### config.mk
export PLATFORM = ihp-sg13g2
export DESIGN_NAME = core_fetch_flat
export DESIGN_NICKNAME = d
export VERILOG_FILES = /design/src/rtl/core_fetch.sv /design/src/rtl/core_fetch_if.sv /design/src/flat_wrapper.sv
export SDC_FILE = /design/constraint.sdc
export NUM_CORES = 1
export LEC_CHECK = 0
export ABC_AREA = 1
export BUFFER_PORTS_ARGS = -buffer_cell sg13g2_buf_4
export CAP_MARGIN = 20
export CORE_ASPECT_RATIO = 1.75
export CORE_MARGIN = 24
export CORE_UTILIZATION = 30
export CTS_CLUSTER_SIZE = 7
export DETAILED_ROUTE_END_ITERATION = 16
export GPL_TIMING_DRIVEN = 0
export PLACE_DENSITY = 0.5
export SYNTH_ARGS = -nofsm -noshare
export SYNTH_HDL_FRONTEND = slang
export SYNTH_SLANG_ARGS = --single-unit
### constraint.sdc
create_clock -name i_clk -period 3.3 [get_ports i_clk]
set_clock_uncertainty 0.2 [all_clocks]
set_input_delay 0.495 -clock i_clk [delete_from_list [all_inputs] [get_ports i_clk]]
set_output_delay 0.495 -clock i_clk [all_outputs]
set_load 0.005 [all_outputs]
### src/rtl/core_fetch.sv
// LETC instruction fetch stage: owns the fetch PC, keeps one word-aligned request in flight,
// and hands each instruction to decode with its PC and next-sequential PC.
package core_pkg;
    localparam logic [31:0] RESET_PC = 32'h0000_0000;
endpackage

module core_fetch #(
    parameter logic [31:0] RESET_PC = core_pkg::RESET_PC
) (
    input  logic         i_clk,
    input  logic         i_rst_n,
    core_fetch_if.master io_bus
);
    typedef enum logic [1:0] {
        S_REQ  = 2'd0,
        S_WAIT = 2'd1,
        S_DROP = 2'd2
    } state_t;

    state_t      r_state;
    state_t      w_stateNext;
    logic [31:0] r_pc;
    logic [31:0] w_pcNext;
    logic        r_dValid;
    logic        w_dValidNext;
    logic [31:0] r_dPc;
    logic [31:0] r_dInstr;
    logic [31:0] r_dNextSeqPc;
    logic        r_dFault;
    logic        w_free;
    logic        w_reqHs;
    logic        w_load;
    logic [31:0] w_pcPlus4;

    assign w_free    = !r_dValid || io_bus.i_d_ready;
    assign w_pcPlus4 = r_pc + 32'd4;

    // Requests are held off while in reset so nothing is presented before the first clock.
    assign io_bus.o_imem_req_valid = i_rst_n && (r_state == S_REQ) && w_free;
    assign io_bus.o_imem_req_addr  = r_pc;
    assign w_reqHs = io_bus.o_imem_req_valid && io_bus.i_imem_req_ready;

    always_ff @(posedge i_clk or negedge i_rst_n) begin
        if (!i_rst_n) begin
            r_state <= S_REQ;
            r_pc    <= RESET_PC;
        end else begin
            r_state <= w_stateNext;
            r_pc    <= w_pcNext;
        end
    end

    always_comb begin
        w_stateNext  = r_state;
        w_pcNext     = r_pc;
        w_load       = 1'b0;
        w_dValidNext = r_dValid;

        if (io_bus.i_redirect_valid) begin
            // A redirect wins; any response still owed to an old address must be swallowed in DROP.
            w_pcNext     = {io_bus.i_redirect_pc[31:2], 2'b00};
            w_dValidNext = 1'b0;
            unique case (r_state)
                S_REQ:   w_stateNext = w_reqHs ? S_DROP : S_REQ;
                S_WAIT:  w_stateNext = io_bus.i_imem_rsp_valid ? S_REQ : S_DROP;
                S_DROP:  w_stateNext = io_bus.i_imem_rsp_valid ? S_REQ : S_DROP;
                default: w_stateNext = S_REQ;
            endcase
        end else begin
            unique case (r_state)
                S_REQ: begin
                    if (w_reqHs) begin
                        w_stateNext = S_WAIT;
                    end
                end
                S_WAIT: begin
                    if (io_bus.i_imem_rsp_valid) begin
                        w_load      = 1'b1;
                        w_pcNext    = w_pcPlus4;
                        w_stateNext = S_REQ;
                    end
                end
                S_DROP: begin
                    if (io_bus.i_imem_rsp_valid) begin
                        w_stateNext = S_REQ;
                    end
                end
                default: w_stateNext = S_REQ;
            endcase

            if (w_load) begin
                w_dValidNext = 1'b1;
            end else if (r_dValid && io_bus.i_d_ready) begin
                w_dValidNext = 1'b0;
            end
        end
    end

    always_ff @(posedge i_clk or negedge i_rst_n) begin
        if (!i_rst_n) begin
            r_dValid     <= 1'b0;
            r_dPc        <= 32'd0;
            r_dInstr     <= 32'd0;
            r_dNextSeqPc <= 32'd0;
            r_dFault     <= 1'b0;
        end else begin
            r_dValid <= w_dValidNext;
            if (w_load) begin
                r_dPc        <= r_pc;
                r_dInstr     <= io_bus.i_imem_rsp_data;
                r_dNextSeqPc <= w_pcPlus4;
                r_dFault     <= io_bus.i_imem_rsp_fault;
            end
        end
    end

    assign io_bus.o_d_valid       = r_dValid;
    assign io_bus.o_d_pc          = r_dPc;
    assign io_bus.o_d_instr       = r_dInstr;
    assign io_bus.o_d_next_seq_pc = r_dNextSeqPc;
    assign io_bus.o_d_fault       = r_dFault;
endmodule

### src/rtl/core_fetch_if.sv
// Fetch-stage bus bundle: instruction-memory request/response, redirect input and decode-side output.
// The master modport is the fetch stage; the slave modport is its environment (memory, execute, decode).
interface core_fetch_if;
    logic        o_imem_req_valid;
    logic        i_imem_req_ready;
    logic [31:0] o_imem_req_addr;
    logic        i_imem_rsp_valid;
    logic [31:0] i_imem_rsp_data;
    logic        i_imem_rsp_fault;
    logic        i_redirect_valid;
    logic [31:0] i_redirect_pc;
    logic        o_d_valid;
    logic        i_d_ready;
    logic [31:0] o_d_pc;
    logic [31:0] o_d_instr;
    logic [31:0] o_d_next_seq_pc;
    logic        o_d_fault;

    modport master (
        output o_imem_req_valid, o_imem_req_addr,
        input  i_imem_req_ready, i_imem_rsp_valid, i_imem_rsp_data, i_imem_rsp_fault,
        input  i_redirect_valid, i_redirect_pc,
        output o_d_valid, o_d_pc, o_d_instr, o_d_next_seq_pc, o_d_fault,
        input  i_d_ready
    );

    modport slave (
        input  o_imem_req_valid, o_imem_req_addr,
        output i_imem_req_ready, i_imem_rsp_valid, i_imem_rsp_data, i_imem_rsp_fault,
        output i_redirect_valid, i_redirect_pc,
        input  o_d_valid, o_d_pc, o_d_instr, o_d_next_seq_pc, o_d_fault,
        output i_d_ready
    );
endinterface

### src/flat_wrapper.sv
// flat-port wrapper written by rule: the top's interface ports become plain ports
module core_fetch_flat 
#(
    parameter logic [31:0] RESET_PC = core_pkg::RESET_PC
)
  (i_clk, i_rst_n, io_bus_o_imem_req_valid, io_bus_o_imem_req_addr, io_bus_i_imem_req_ready, io_bus_i_imem_rsp_valid, io_bus_i_imem_rsp_data, io_bus_i_imem_rsp_fault, io_bus_i_redirect_valid, io_bus_i_redirect_pc, io_bus_o_d_valid, io_bus_o_d_pc, io_bus_o_d_instr, io_bus_o_d_next_seq_pc, io_bus_o_d_fault, io_bus_i_d_ready);
  core_fetch_if io_bus_i ();
  input  logic i_clk;
  input  logic i_rst_n;
  output wire logic [$bits(io_bus_i.o_imem_req_valid)-1:0] io_bus_o_imem_req_valid;
  output wire logic [$bits(io_bus_i.o_imem_req_addr)-1:0] io_bus_o_imem_req_addr;
  input wire logic [$bits(io_bus_i.i_imem_req_ready)-1:0] io_bus_i_imem_req_ready;
  input wire logic [$bits(io_bus_i.i_imem_rsp_valid)-1:0] io_bus_i_imem_rsp_valid;
  input wire logic [$bits(io_bus_i.i_imem_rsp_data)-1:0] io_bus_i_imem_rsp_data;
  input wire logic [$bits(io_bus_i.i_imem_rsp_fault)-1:0] io_bus_i_imem_rsp_fault;
  input wire logic [$bits(io_bus_i.i_redirect_valid)-1:0] io_bus_i_redirect_valid;
  input wire logic [$bits(io_bus_i.i_redirect_pc)-1:0] io_bus_i_redirect_pc;
  output wire logic [$bits(io_bus_i.o_d_valid)-1:0] io_bus_o_d_valid;
  output wire logic [$bits(io_bus_i.o_d_pc)-1:0] io_bus_o_d_pc;
  output wire logic [$bits(io_bus_i.o_d_instr)-1:0] io_bus_o_d_instr;
  output wire logic [$bits(io_bus_i.o_d_next_seq_pc)-1:0] io_bus_o_d_next_seq_pc;
  output wire logic [$bits(io_bus_i.o_d_fault)-1:0] io_bus_o_d_fault;
  input wire logic [$bits(io_bus_i.i_d_ready)-1:0] io_bus_i_d_ready;
  assign io_bus_o_imem_req_valid = io_bus_i.o_imem_req_valid;
  assign io_bus_o_imem_req_addr = io_bus_i.o_imem_req_addr;
  assign io_bus_i.i_imem_req_ready = io_bus_i_imem_req_ready;
  assign io_bus_i.i_imem_rsp_valid = io_bus_i_imem_rsp_valid;
  assign io_bus_i.i_imem_rsp_data = io_bus_i_imem_rsp_data;
  assign io_bus_i.i_imem_rsp_fault = io_bus_i_imem_rsp_fault;
  assign io_bus_i.i_redirect_valid = io_bus_i_redirect_valid;
  assign io_bus_i.i_redirect_pc = io_bus_i_redirect_pc;
  assign io_bus_o_d_valid = io_bus_i.o_d_valid;
  assign io_bus_o_d_pc = io_bus_i.o_d_pc;
  assign io_bus_o_d_instr = io_bus_i.o_d_instr;
  assign io_bus_o_d_next_seq_pc = io_bus_i.o_d_next_seq_pc;
  assign io_bus_o_d_fault = io_bus_i.o_d_fault;
  assign io_bus_i.i_d_ready = io_bus_i_d_ready;
  core_fetch #(.RESET_PC(RESET_PC)) u_core (.i_clk(i_clk), .i_rst_n(i_rst_n), .io_bus(io_bus_i));
endmodule
### ihp-sg13g2_excerpts/config.mk
# From ihp-sg13g2/config.mk (excerpt)
# A value set with ?= is a default, which the design's own settings replace.
export DONT_USE_CELLS += \
sg13g2_lgcp_1 \
sg13g2_sighold \
sg13g2_slgcp_1 \
sg13g2_dfrbp_2
export IO_PLACER_V ?= Metal2
export IO_PLACER_H ?= Metal3
export MIN_ROUTING_LAYER    ?= Metal2
export MAX_ROUTING_LAYER    ?= Metal5
### ihp-sg13g2_excerpts/tech.lef
# From ihp-sg13g2/lef/sg13g2_tech.lef (excerpt)
LAYER Metal1
  TYPE ROUTING ;
  DIRECTION HORIZONTAL ;
  PITCH 0.42 ;
  WIDTH 0.16 ;
END Metal1
LAYER Metal2
  TYPE ROUTING ;
  DIRECTION VERTICAL ;
  PITCH 0.48 ;
  WIDTH 0.20 ;
END Metal2
LAYER Metal3
  TYPE ROUTING ;
  DIRECTION HORIZONTAL ;
  PITCH 0.42 ;
  WIDTH 0.20 ;
END Metal3
LAYER Metal4
  TYPE ROUTING ;
  DIRECTION VERTICAL ;
  PITCH 0.48 ;
  WIDTH 0.20 ;
END Metal4
LAYER Metal5
  TYPE ROUTING ;
  DIRECTION HORIZONTAL ;
  PITCH 0.42 ;
  WIDTH 0.20 ;
END Metal5
# From ihp-sg13g2/lef/sg13g2_stdcell.lef (excerpt)
SITE CoreSite
  CLASS CORE ;
  SIZE 0.48 BY 3.78 ;
END CoreSite
### ihp-sg13g2_excerpts/setRC.tcl
# From ihp-sg13g2/setRC.tcl (excerpt)
# kohm/um and pF/um, for estimates until the routed wires are extracted.
set_layer_rc -layer Metal2 -resistance 2.53519E-03 -capacitance 1.69121E-04
set_layer_rc -layer Metal3 -resistance 1.54329E-03 -capacitance 1.82832E-04
set_layer_rc -layer Metal4 -resistance 6.31424E-04 -capacitance 1.66454E-04
set_layer_rc -layer Metal5 -resistance 6.84051E-04 -capacitance 8.57431E-05
set_wire_rc -signal -resistance 2.07259E-03 -capacitance 1.73072E-04
set_wire_rc -clock -resistance 2.48603E-03 -capacitance 1.44812E-04
### ihp-sg13g2_excerpts/cells.lib
/* An excerpt, not the whole library; the values are those that the flow read. It holds, for a
   selection of cell families, the type with the most instances after synthesis of run 1. It also
   covers part of the worst setup path after synthesis of run 1. Delay tables are given for some
   arcs of that path. Other cells, attributes and tables are omitted. */
/* ihp-sg13g2/lib/sg13g2_stdcell_typ_1p20V_25C.lib */
library (sg13g2_stdcell_typ_1p20V_25C) {
  delay_model : table_lookup;
  capacitive_load_unit (1,pf);
  leakage_power_unit : "1pW";
  time_unit : "1ns";
  voltage_unit : "1V";
  nom_temperature : 25;
  nom_voltage : 1.2;
  operating_conditions (sg13g2_stdcell_typ_1p20V_25C) {
    process : 1;
    temperature : 25;
    voltage : 1.2;
  }
  lu_table_template (TIMING_DELAY_7x7ds1) {
    variable_1 : input_net_transition;
    variable_2 : total_output_net_capacitance;
  }
  cell (sg13g2_dfrbpq_1) {
    area : 48.9888;
    cell_leakage_power : 510.516;
    pin (Q) {
      direction : "output";
      function : "IQ";
      timing () {
        related_pin : "CLK";
        timing_sense : non_unate;
        timing_type : rising_edge;
        cell_rise (TIMING_DELAY_7x7ds1) {
          index_1 ("0.0186, 0.0966, 0.174, 0.3294, 0.6408, 1.263, 2.5074");
          index_2 ("0.001, 0.0234, 0.039, 0.0648, 0.108, 0.18, 0.3");
          values ( \
            "0.156312, 0.221556, 0.264872, 0.336742, 0.456284, 0.655461, 0.98727", \
            "0.193883, 0.259702, 0.303134, 0.374646, 0.494267, 0.693571, 1.02603", \
            "0.219552, 0.28525, 0.328671, 0.400172, 0.519756, 0.718981, 1.05283", \
            "0.258003, 0.323679, 0.367198, 0.438686, 0.558207, 0.75734, 1.0894", \
            "0.313349, 0.378983, 0.422406, 0.494019, 0.613563, 0.812697, 1.14462", \
            "0.389671, 0.455303, 0.498808, 0.570266, 0.689911, 0.889149, 1.22102", \
            "0.492522, 0.55849, 0.601935, 0.673454, 0.793027, 0.992345, 1.32417" \
          );
        }
      }
    }
    pin (CLK) {
      direction : "input";
      capacitance : 0.00276968;
      rise_capacitance : 0.00296935;
      fall_capacitance : 0.00253673;
    }
    pin (D) {
      direction : "input";
      capacitance : 0.00141962;
      rise_capacitance : 0.00140953;
      fall_capacitance : 0.00142972;
    }
    pin (RESET_B) {
      direction : "input";
      capacitance : 0.00508666;
      rise_capacitance : 0.00509659;
      fall_capacitance : 0.00507838;
    }
    ff (IQ,IQN) {
      clear : "RESET_B'";
      clocked_on : "CLK";
      next_state : "D";
    }
  }
  cell (sg13g2_nand2_1) {
    area : 7.2576;
    cell_leakage_power : 81.2456;
    pin (Y) {
      direction : "output";
      function : "!(A*B)";
    }
    pin (A) {
      direction : "input";
      capacitance : 0.00288593;
      rise_capacitance : 0.00292764;
      fall_capacitance : 0.00284422;
    }
    pin (B) {
      direction : "input";
      capacitance : 0.00297812;
      rise_capacitance : 0.00309603;
      fall_capacitance : 0.0028602;
    }
  }
  cell (sg13g2_nand4_1) {
    area : 10.8864;
    pin (Y) {
      direction : "output";
      function : "!(A*B*C*D)";
      timing () {
        related_pin : "A";
        timing_sense : negative_unate;
        timing_type : combinational;
        cell_fall (TIMING_DELAY_7x7ds1) {
          index_1 ("0.0186, 0.0966, 0.174, 0.3294, 0.6408, 1.263, 2.5074");
          index_2 ("0.001, 0.0234, 0.039, 0.0648, 0.108, 0.18, 0.3");
          values ( \
            "0.0571422, 0.23621, 0.358715, 0.560983, 0.899797, 1.46363, 2.40448", \
            "0.0832838, 0.269501, 0.392465, 0.595222, 0.934148, 1.49842, 2.43911", \
            "0.101703, 0.302745, 0.426483, 0.629321, 0.968394, 1.53301, 2.47339", \
            "0.128065, 0.362824, 0.492718, 0.69756, 1.03638, 1.60097, 2.54196", \
            "0.166688, 0.458366, 0.607765, 0.829731, 1.17673, 1.74079, 2.68016", \
            "0.222943, 0.598115, 0.783269, 1.04512, 1.43144, 2.02012, 2.9652", \
            "0.306275, 0.798252, 1.03454, 1.36326, 1.83016, 2.50546, 3.51282" \
          );
        }
      }
    }
    pin (A) {
      direction : "input";
      capacitance : 0.00287103;
      rise_capacitance : 0.00290247;
      fall_capacitance : 0.00283958;
    }
    pin (B) {
      direction : "input";
      capacitance : 0.00301034;
      rise_capacitance : 0.00310698;
      fall_capacitance : 0.00291369;
    }
    pin (C) {
      direction : "input";
      capacitance : 0.00302907;
      rise_capacitance : 0.00313842;
      fall_capacitance : 0.00291972;
    }
    pin (D) {
      direction : "input";
      capacitance : 0.00299934;
      rise_capacitance : 0.00312127;
      fall_capacitance : 0.00287742;
    }
  }
  cell (sg13g2_nor2_2) {
    area : 10.8864;
    pin (Y) {
      direction : "output";
      function : "!(A+B)";
      timing () {
        related_pin : "B";
        timing_sense : negative_unate;
        timing_type : combinational;
        cell_rise (TIMING_DELAY_7x7ds1) {
          index_1 ("0.0186, 0.0966, 0.174, 0.3294, 0.6408, 1.263, 2.5074");
          index_2 ("0.001, 0.0234, 0.039, 0.0648, 0.108, 0.18, 0.3");
          values ( \
            "0.0310609, 0.0993172, 0.144975, 0.219761, 0.344584, 0.552478, 0.899323", \
            "0.0515849, 0.133242, 0.179925, 0.255235, 0.380412, 0.588677, 0.935714", \
            "0.062146, 0.161613, 0.212425, 0.289809, 0.415365, 0.623506, 0.970105", \
            "0.0767924, 0.204997, 0.266687, 0.354271, 0.486423, 0.696637, 1.04305", \
            "0.0960221, 0.26652, 0.346924, 0.456857, 0.612191, 0.839146, 1.19266", \
            "0.121341, 0.34647, 0.454533, 0.599503, 0.797765, 1.07213, 1.46405", \
            "0.153764, 0.45101, 0.594452, 0.790402, 1.05603, 1.41106, 1.90204" \
          );
        }
      }
    }
    pin (A) {
      direction : "input";
      capacitance : 0.00580332;
      rise_capacitance : 0.0057576;
      fall_capacitance : 0.00584904;
    }
    pin (B) {
      direction : "input";
      capacitance : 0.00560432;
      rise_capacitance : 0.00575112;
      fall_capacitance : 0.00545751;
    }
  }
  cell (sg13g2_o21ai_1) {
    area : 9.072;
    cell_leakage_power : 126.64;
    pin (Y) {
      direction : "output";
      function : "!((A1+A2)*B1)";
    }
    pin (A1) {
      direction : "input";
      capacitance : 0.00337155;
      rise_capacitance : 0.00346418;
      fall_capacitance : 0.00327892;
    }
    pin (A2) {
      direction : "input";
      capacitance : 0.0033406;
      rise_capacitance : 0.00352754;
      fall_capacitance : 0.00315366;
    }
    pin (B1) {
      direction : "input";
      capacitance : 0.00320963;
      rise_capacitance : 0.00329962;
      fall_capacitance : 0.00311964;
    }
  }
}
Yosys cells after proc, flatten, opt, wreduce, memory -nomap -nowiden
Index checks and enable logic that the tools add are counted.
{"block": "word_totals", "reg_bits": 132, "latch_bits": 0, "ramBits": 0, "mem_bits_ro": 0, "in_bits": 71, "out_inout_bits": 131, "wordCells": 42, "memories": 0}
{"block": "op_classes", "add_sub_neg": 1, "mul": 0, "div": 0, "order_cmp": 0, "eq_ne": 4, "n_shift": 0, "muxes": 17, "bitwise_logic": 0, "reduce_logical": 13}
{"operator": "2-to-1 mux 32 bit", "n": 3}
{"operator": "adder 32 x 3 -> 32 bit (second input constant)", "n": 1}
{"operator": "2-to-1 mux 2 bit", "n": 5}
{"operator": "case mux 2 bit (2 select lines)", "n": 2}
{"operator": "2-to-1 mux 1 bit", "n": 7}
{"operator": "logical AND 1 bit", "n": 4}
{"operator": "AND reduction 2 bit", "n": 2}
{"operator": "nonzero test 2 bit", "n": 2}
{"operator": "inequality test 3 x 1 -> 1 bit (second input constant)", "n": 1}
{"operator": "inequality test 3 x 2 -> 1 bit (second input constant)", "n": 1}
{"operator": "nonzero test 3 bit", "n": 1}
{"operator": "== test 2 x 1 -> 1 bit (second input constant)", "n": 1}
{"operator": "== test 2 bit (second input constant)", "n": 1}
{"operator": "zero test 2 bit", "n": 1}
{"operator": "OR reduction 2 bit", "n": 1}
{"operator": "zero test 1 bit", "n": 1}
{"operator": "logical OR 1 bit", "n": 1}

Longest topological paths before layout
Gate-level depths: netlist of run 1.
{"block": "depth", "ltp_word": 7, "ltp_mapped": 16, "ltp_nobuf": 16}

Least setup slack after synthesis of run 1
OpenSTA, ideal clock, no wires.
{"block": "synth_timing", "path_type": "reg-to-reg", "startpoint": "reg u_core.r_pc[3], in the netlist u_core.io_bus.o_imem_req_addr[3]", "endpoint": "reg u_core.r_pc[29], in the netlist u_core.io_bus.o_imem_req_addr[29]", "setup_ns": 0.117, "arrival_ns": 2.002, "setup_slack_ns": 0.980, "stages_incl_launch_ff": 17, "path_buffers": 0, "path_cell_list": "dfrbpq_1 -> nand2_2 -> nor3_2 -> nand4_1 -> nor3_2 -> nand4_1 -> nor3_2 -> nand4_1 -> nor3_2 -> nand4_1 -> nor2_2 -> nand2_2 -> nor2_2 -> nand2_2 -> nand2_2 -> nand2_2 -> nand2_1"}
{"block": "synth_between", "elab_chain_len": 4}
{"item": "start, declared", "line": "core_fetch.sv:22", "rtl": "logic [31:0] r_pc;"}
{"item": "start signal, assigned", "line": "core_fetch.sv:49", "rtl": "r_pc <= w_pcNext;"}
{"item": "adder 32 x 3 -> 32 bit", "line": "core_fetch.sv:36", "rtl": "assign w_pcPlus4 = r_pc + 32'd4;"}
{"item": "2-to-1 mux 32 bit", "line": "core_fetch.sv:77", "rtl": "if (io_bus.i_imem_rsp_valid) begin"}
{"item": "2-to-1 mux 32 bit", "line": "core_fetch.sv:70", "rtl": "unique case (r_state)"}
{"item": "2-to-1 mux 32 bit", "line": "core_fetch.sv:59", "rtl": "if (io_bus.i_redirect_valid) begin"}
No other way between the ends. The select of a mux whose other input is x is not followed.
A chain may end at the register's enable or synchronous reset.

Worst setup path in the final report of run 1
Ends and elaborated chain as after synthesis.

The excerpt's cells in the synthesized netlist of run 1
{"cell_type": "dfrbpq_1", "n": 126, "area_um2": 6172.6}
{"cell_type": "nand2_1", "n": 91, "area_um2": 660.4}
{"cell_type": "o21ai_1", "n": 70, "area_um2": 635.0}
{"cell_type": "nand4_1", "n": 5, "area_um2": 54.4}
{"cell_type": "nor2_2", "n": 2, "area_um2": 21.8}
{"cell_type": "other types (21)", "n": 231, "area_um2": 2293.3}
{"cell_type": "all cells", "n": 525, "area_um2": 9837.5}

Cell delays on the worst setup path before layout of run 1
OpenSTA, ideal clock, no wires.
{"block": "synth_launch", "path_type": "reg-to-reg", "launch_clk_at_ns": 0.0000}
{"cell_type": "dfrbpq_1", "arc": "CLK to Q", "edges": "rise to rise", "input_slew_ns": 0.0000, "load_pF": 0.0204, "arc_delay_ns": 0.2037, "t_out_ns": 0.2037}
{"cell_type": "nand2_2", "arc": "B to Y", "edges": "rise to fall", "input_slew_ns": 0.0916, "load_pF": 0.0142, "arc_delay_ns": 0.0880, "t_out_ns": 0.2917}
{"cell_type": "nor3_2", "arc": "C to Y", "edges": "fall to rise", "input_slew_ns": 0.0650, "load_pF": 0.0124, "arc_delay_ns": 0.1124, "t_out_ns": 0.4041}
{"cell_type": "nand4_1", "arc": "A to Y", "edges": "rise to fall", "input_slew_ns": 0.1184, "load_pF": 0.0111, "arc_delay_ns": 0.1740, "t_out_ns": 0.5781}
{"cell_type": "nor3_2", "arc": "C to Y", "edges": "fall to rise", "input_slew_ns": 0.1655, "load_pF": 0.0124, "arc_delay_ns": 0.1387, "t_out_ns": 0.7168}
{"cell_type": "nand4_1", "arc": "A to Y", "edges": "rise to fall", "input_slew_ns": 0.1317, "load_pF": 0.0111, "arc_delay_ns": 0.1783, "t_out_ns": 0.8951}
{"cell_type": "nor3_2", "arc": "C to Y", "edges": "fall to rise", "input_slew_ns": 0.1674, "load_pF": 0.0124, "arc_delay_ns": 0.1391, "t_out_ns": 1.0342}
{"cell_type": "nand4_1", "arc": "A to Y", "edges": "rise to fall", "input_slew_ns": 0.1320, "load_pF": 0.0111, "arc_delay_ns": 0.1784, "t_out_ns": 1.2126}
{"cell_type": "nor3_2", "arc": "C to Y", "edges": "fall to rise", "input_slew_ns": 0.1674, "load_pF": 0.0124, "arc_delay_ns": 0.1392, "t_out_ns": 1.3518}
{"cell_type": "nand4_1", "arc": "A to Y", "edges": "rise to fall", "input_slew_ns": 0.1320, "load_pF": 0.0166, "arc_delay_ns": 0.2259, "t_out_ns": 1.5777}
{"cell_type": "nor2_2", "arc": "B to Y", "edges": "fall to rise", "input_slew_ns": 0.2214, "load_pF": 0.0086, "arc_delay_ns": 0.1034, "t_out_ns": 1.6810}
{"cell_type": "nand2_2", "arc": "A to Y", "edges": "rise to fall", "input_slew_ns": 0.0864, "load_pF": 0.0112, "arc_delay_ns": 0.0722, "t_out_ns": 1.7532}
{"cell_type": "nor2_2", "arc": "B to Y", "edges": "fall to rise", "input_slew_ns": 0.0564, "load_pF": 0.0117, "arc_delay_ns": 0.0766, "t_out_ns": 1.8298}
{"cell_type": "nand2_2", "arc": "A to Y", "edges": "rise to fall", "input_slew_ns": 0.0712, "load_pF": 0.0083, "arc_delay_ns": 0.0602, "t_out_ns": 1.8900}
{"cell_type": "nand2_2", "arc": "A to Y", "edges": "fall to rise", "input_slew_ns": 0.0462, "load_pF": 0.0060, "arc_delay_ns": 0.0351, "t_out_ns": 1.9251}
{"cell_type": "nand2_2", "arc": "B to Y", "edges": "rise to fall", "input_slew_ns": 0.0299, "load_pF": 0.0057, "arc_delay_ns": 0.0474, "t_out_ns": 1.9725}
{"cell_type": "nand2_1", "arc": "A to Y", "edges": "fall to rise", "input_slew_ns": 0.0400, "load_pF": 0.0014, "arc_delay_ns": 0.0298, "t_out_ns": 2.0023}
{"block": "synth_path_end", "arrival_ns": 2.0023, "required_ns": 2.9826, "setup_slack_ns": 0.9804}

==> impl_results.md, run 1 <==
- Slew margin rel.: between 80% and 90%
- Seq cells post-synth: 126
- Post-route DRC: 0
- Final Hold Viols: 0
- Critical path startpoint: u_core.io_bus.o_imem_req_addr[3]
- Ports: 202
- TNS Setup: 0 ps
- Period utilisation layout: 87.7%
- Max-fanout violation count: 1
- Final wirelength: 27.6 mm
- Cts hold-fix bufs: 0
- Max Cap Violations: 0
- Min-delay src: u_core.io_bus.o_d_pc[10]
- Worst Hold Class: flip-flop to flip-flop
- Peak VDD IR: 10200 uV
- Fmax: roughly 350 MHz
- GRT overflow: 0
- Final Wtd Congestion: 0.559
- Final Setup Violations: 0
- PortBufs: 192
- Routed Antenna Nets: 0
- Clock Pin Slew Worst Setup and Hold Paths: 20 ps
- Crit end category: flip-flop
- Leak: around 1200 nW
- RSZ-0062 raised after global routing: no
- Vias per cell: roughly 5.6
- Failing checks: fanout limit
- Clock Sinks: roughly 130
- Rows: just over 60
- Reg2reg start: u_core.io_bus.o_imem_req_addr[3]
- Antenna violations before repair: 0
- H-Tree Depth: 5
- Inserted Diodes: 0
- Outcome: complete, but fails checks
- Register area share after synthesis: 62.7%
- Clock root buffer: buf_8
- Filler cells: 1922
- # Taps: 0
- Nature of the critical path startpoint: flip-flop
- Fin nets: ~890
- Vias: 4608
- Largest net degree at the start of global routing: 17
- Power per cell area: 393 nW/um^2
- Setup CP Type: flip-flop to flip-flop
- Cts bufs inserted: 49
- Cell area after synthesis: just under 10000 um^2
- R2R setup slack: 410 ps
- CTS tree: done
- Die X: 185 um
- Post-CTS Resized: 0
- Crit path DAT: 2930 ps
- Unique masters post-synth: 26
- Most frequent cells in the layout: buf_4, dfrbpq_1, nand2_1, o21ai_1, buf_1
- Pins over their slew limit: 0
- Initial Util: 30.7%
- Hold path cells: 2
- Drt initial violations: 164
- Critical Path Fanout Max: 5
- Detailed placer's ending HPWL: 22.3 mm
- P&R area growth vs syn: 47.4%
- Post-Synthesis Cells: about 530
- Number of global-route vias before repair: 5024
- Clock Latency Late Sink: 360 ps
- Die H: ~290 um
- R2R cell count: 17
- Post-route minimum period: 2890 ps
- Wirelength per Cell: around 34 um
- Mean post-synth cell area: approximately 19 um^2
- Power Total: around 5.7 mW
- Most common cell after layout, fill and taps aside: buf_4
- Clk buf depth: 3
- First-pass GRT wire length: 40.1 mm
- Post-CTS setup buffers: 0
- Share of layout cells above drive strength 1: 32.2%
- TritonRoute pass-1 iters: 4
- Die area: about 53000 um^2
- Gr usage total: under 10%
- Core ar.: 32100 um^2
- Slew @ Worst Pin: 336 ps
- WP data required: 3340 ps
- Synthesis Warnings: 1
[path summary, 6_finish.rpt]
check	end
max	u_core.io_bus.o_imem_req_addr[29]
min	u_core.io_bus.o_d_pc[10]
max reg2reg	u_core.io_bus.o_imem_req_addr[29]
min reg2reg	u_core.io_bus.o_d_pc[10]
max in group asynchronous	u_core.io_bus.o_d_next_seq_pc[6]
min in group asynchronous	u_core.r_state[0]
[final cells by class]
type                       instances  area (um^2)  area share, %
clock buffer                      49         1500           10.4
buffer                            28          270           1.86
clock inverter                     2         10.9         0.0751
inverter                          63          345           2.38
tie                                6         43.5          0.300
timing repair buffer             236         3110           21.5
multi-input combinational        307         3040           21.0
sequential                       126         6170           42.6
[worst max-delay path, cell delays in order (launching register included)]
cell,delay [ps]
dfrbpq_1,270
nand2_2,110
nor3_2,160
nand4_1,220
nor3_2,170
nand4_1,240
nor3_2,210
nand4_1,240
nor3_2,220
nand4_1,160
buf_4,110
nor2_2,60
nand2_2,70
nor2_2,100
nand2_2,80
nand2_2,40
nand2_2,60
nand2_1,50
[where the power goes]
group | internal [mW] | switching, mW
combinational | 0.585 | 0.313
clock | 1.44 | 0.585
sequential | 2.62 | 0.167
total | 4.64 | 1.06
[synthesized netlist by cell type, drive strengths merged]
| cell type | instances | share of area [%] |
|---|---|---|
| nand4 | 5 | 0.55 |
| dfrbpq | 126 | 63 |
| inv | 63 | 3.5 |
| nand2b | 3 | 0.28 |
| buf | 28 | 2.7 |
| a21o | 2 | 0.26 |
| nand3 | 32 | 3.0 |
| nor3 | 6 | 0.92 |
| nor2b | 1 | 0.092 |
| a21oi | 8 | 0.74 |
| tielo | 1 | 0.074 |
| nand3b | 1 | 0.13 |
| a22oi | 4 | 0.44 |
| nor2 | 32 | 2.4 |
| nand2 | 98 | 7.5 |
| nor4 | 1 | 0.11 |
| mux2 | 43 | 7.9 |
| and3 | 1 | 0.13 |
| o21ai | 70 | 6.5 |
[routing by layer]
layer,global-route usage (%),vias up,wire [um]
Metal4,0,0,227
Metal2,17.9,2155,14900
Metal1,-,2409,-
Metal3,11.2,44,12500
Metal5,0,-,0
[flip-flops by register name, indices dropped and copies added (netlist names)]
signal	cells
u_core.io_bus.o_d_instr	32
u_core.io_bus.o_d_next_seq_pc	30
u_core.io_bus.o_d_pc	30
u_core.io_bus.o_imem_req_addr	30
u_core.r_state	2
u_core.io_bus.o_d_fault	1
u_core.io_bus.o_d_valid	1
[kinds of logic after synthesis]
family	after synthesis	synth area share, %
and+or+nand+nor	180	15.1
DFF	126	62.7
buffers and inverters	91	6.25
AOI/OAI and AO/OA	84	7.89
muxes	43	7.95
other	1	0.0738
[stage by stage]
step | cell area [um^2] | cells | util [%] | worst slack (ps) | hold WS, ps
final | 14500 | 817 | 45.2 | 407 | 89.2
after global routing | 14500 | 817 | 45.2 | 102 | 86.2
after CTS | 14500 | 815 | 45.2 | 236 | 85.6
after detailed placement | 13000 | 764 | 40.4 | 270 | 83.9
after global placement | 12700 | 722 | 39.5 | 294 | 83.5
after floorplan | 9870 | 530 | - | 980 | 74.8
(Power assumes the default switching activity.)
==> run 2, diff against run 1 <==
- BUFFER_PORTS_ARGS: -buffer_cell sg13g2_buf_4 -> default
- CTS_BUF_LIST: default -> sg13g2_buf_2
- DONT_BUFFER_PORTS: default -> 1
- PLACE_DENSITY: 0.5 -> 0.43
- SKIP_LAST_GASP: default -> 1
==> impl_results.md, run 2 (synthesis results as in run 1) <==
- Fmax: 338 MHz
- Die area: 53200 um^2
- Metal3 WL: 12.5 mm
- Power per cell area: around 340 nW/um^2
- Most frequent cells in the layout: dfrbpq_1, nand2_1, o21ai_1, dlygate4sd3_1, inv_1
- GRT overflow: 0
- Max Cap Violations: 0
- Placed cell count: 550
- Reg2reg start: u_core.io_bus.o_imem_req_addr[2]
- Routed Antenna Nets: 0
- Crit path DAT: 3030 ps
- Antenna violations before repair: 0
- Vias: 4064
- Final Hold Viols: 0
- Critical path, cell by cell: nand2_2, nor3_2, nand4_1, nor3_2, nand4_1, buf_2, nor3_2, nand4_1, nor3_2, nand4_1, buf_4, nor3_2, nand2_2, nand2_1, nand3_1, o21ai_1
- Post-route DRC: 0
- Layout Cells excl Fill: approximately 670
- P_int: roughly 3.1 mW
- PortBufs: 0
- Period utilisation layout: between 80% and 90%
- Worst Hold Class: input port to asynchronous set/reset pin
- Number of global-route vias before repair: 4402
- Ports: 202
- Crit path top cell by count: nor3_2
- # Taps: 0
- Clk buf depth: 3
- DRT Metal2 WL: 13.6 mm
- Pins over their slew limit: 0
- Power Total: 3.90 mW
- R2R cell count: 16
- Largest net degree at the start of global routing: 128
- Wirelength per Cell: 39.1 um
- Gr usage total: 6.65%
- Slowest CP cell: dfrbpq_1
- CP max stage delay: approximately 310 ps
- Clock Latency Late Sink: 420 ps
- Max-fanout violation count: 1
- Inserted Diodes: 0
- Power share of the combinational group: 8.9%
- Crit end category: flip-flop
- TNS Setup: 0 ps
- Post-route minimum period: 2960 ps
- Leak: approximately 1300 nW
- Die H: 288 um
- Core ar.: between 30000 and 40000 um^2
- Peak VDD IR: 2770 uV
- Cts bufs inserted: 49
- Clock root buffer: buf_2
- Largest register FFs: 32
- Vias per cell: 6.06
- Worst hold slack: 0.0296 ps
- Sw Share: 20.2%
- Share of layout cells above drive strength 1: ~11%
- Critical Path Fanout Max: 5
- RR Endpoint: u_core.io_bus.o_d_next_seq_pc[28]
- R2R setup slack: 340 ps
- CTS tree: done
- Routed length on Metal4: 112 um
- Most common cell after layout, fill and taps aside: dfrbpq_1
- Drt initial violations: roughly 140
- Final Setup Violations: 0
- First-pass GRT wire length: 37.4 mm
- Final wirelength: between 20 and 30 mm
- Fin nets: 742
- Reg power frac: 73.0%
- WP data required: 3380 ps
- P&R area growth vs syn: 17.9%
- Die X: 185 um
- Nature of the critical path startpoint: flip-flop
- Failing checks: fanout limit
- Setup CP Type: flip-flop to flip-flop
- Detailed placer's ending HPWL: 19.4 mm
- Final Wtd Congestion: 0.572
- Core Util, Final: a little over a third
- Clock Sinks: 126
- Outcome: complete, but fails checks
- Clock Pin Slew Worst Setup and Hold Paths: 60 ps
- H-Tree Depth: 5
- Clock power frac: 18.1%
- Rows: 62
- NetSw: 789 uW
- Initial Util: 30.7%
- TritonRoute pass-1 iters: 4
- Slew margin rel.: between 80% and 90%
- Slew @ Worst Pin: 313 ps
==> run 2: cell count changes in the layout (fill, tap and decap cells not counted), sizes merged <==
cell | previous run | this run
buf | 313 | 100
dlygate4sd3 | 0 | 67
==> run 2: what timing repair did <==
action	in CTS	in global routing
gates resized for setup	0	0
endpoints found under the hold margin	62	5
hold buffers	62	5
setup endpoints to repair	0	12
setup buffers	0	2
==> run 2: area by class of cell <==
class / count / area (um^2)
multi-input cells: 307 / 3040
fillers: 2016 / 20500
flip-flops and latches: 126 / 6170
tie cells: 6 / 43.5
plain buffers: 28 / 270
repair buffers: 90 / 1270
inverters: 63 / 345
clock buffers: 49 / 445
clock inverters: 2 / 10.9
==> run 2: stage by stage <==
stage / worst slack, ps / area, um^2
2_1_floorplan: 980 / 9870
3_3_place_gp: 211 / 9870
3_5_place_dp: 190 / 10000
4_1_cts: 146 / 11500
5_1_grt: -7.64 / 11600
6_report: 344 / 11600
==> run 2: critical path: cells and delay by family, from the launching register on <==
kind | cells | cell delay, ps
flip-flops | 1 | 310
AO/OA/AOI/OAI | 1 | 70
buffers and inverters | 2 | 230
AND/OR/NAND/NOR | 13 | 2010
==> run 2: per-layer routing <==
metal	global-route usage, %	share of wire [%]	vias up
Metal5	0	0	-
Metal4	0	0.43	0
Metal3	11.1	48	22
Metal2	16.0	52	1940
Metal1	-	-	2102
==> run 2: how the worst max path moves through the flow <==
stage                     slack, ps                           endpoint  depth (start not counted)                        startpoint
final                           340  u_core.io_bus.o_d_next_seq_pc[28]                         16  u_core.io_bus.o_imem_req_addr[2]
after global routing             -8  u_core.io_bus.o_d_next_seq_pc[28]                         16  u_core.io_bus.o_imem_req_addr[3]
after CTS                       150  u_core.io_bus.o_d_next_seq_pc[28]                         14  u_core.io_bus.o_imem_req_addr[2]
after detailed placement        190  u_core.io_bus.o_d_next_seq_pc[28]                         14  u_core.io_bus.o_imem_req_addr[2]
after global placement          210  u_core.io_bus.o_d_next_seq_pc[28]                         14  u_core.io_bus.o_imem_req_addr[2]
after floorplan                 980  u_core.io_bus.o_imem_req_addr[29]                         16  u_core.io_bus.o_imem_req_addr[3]
==> run 2: power by group through the flow <==
stage               sequential, mW  clock [mW]  combinational (mW)
floorplan                     2.77           0               0.246
global placement              2.91           0               0.285
detailed placement            2.91           0               0.296
CTS                           2.88       0.724               0.345
global route                  2.91       0.801               0.392
finish                        2.85       0.707               0.346
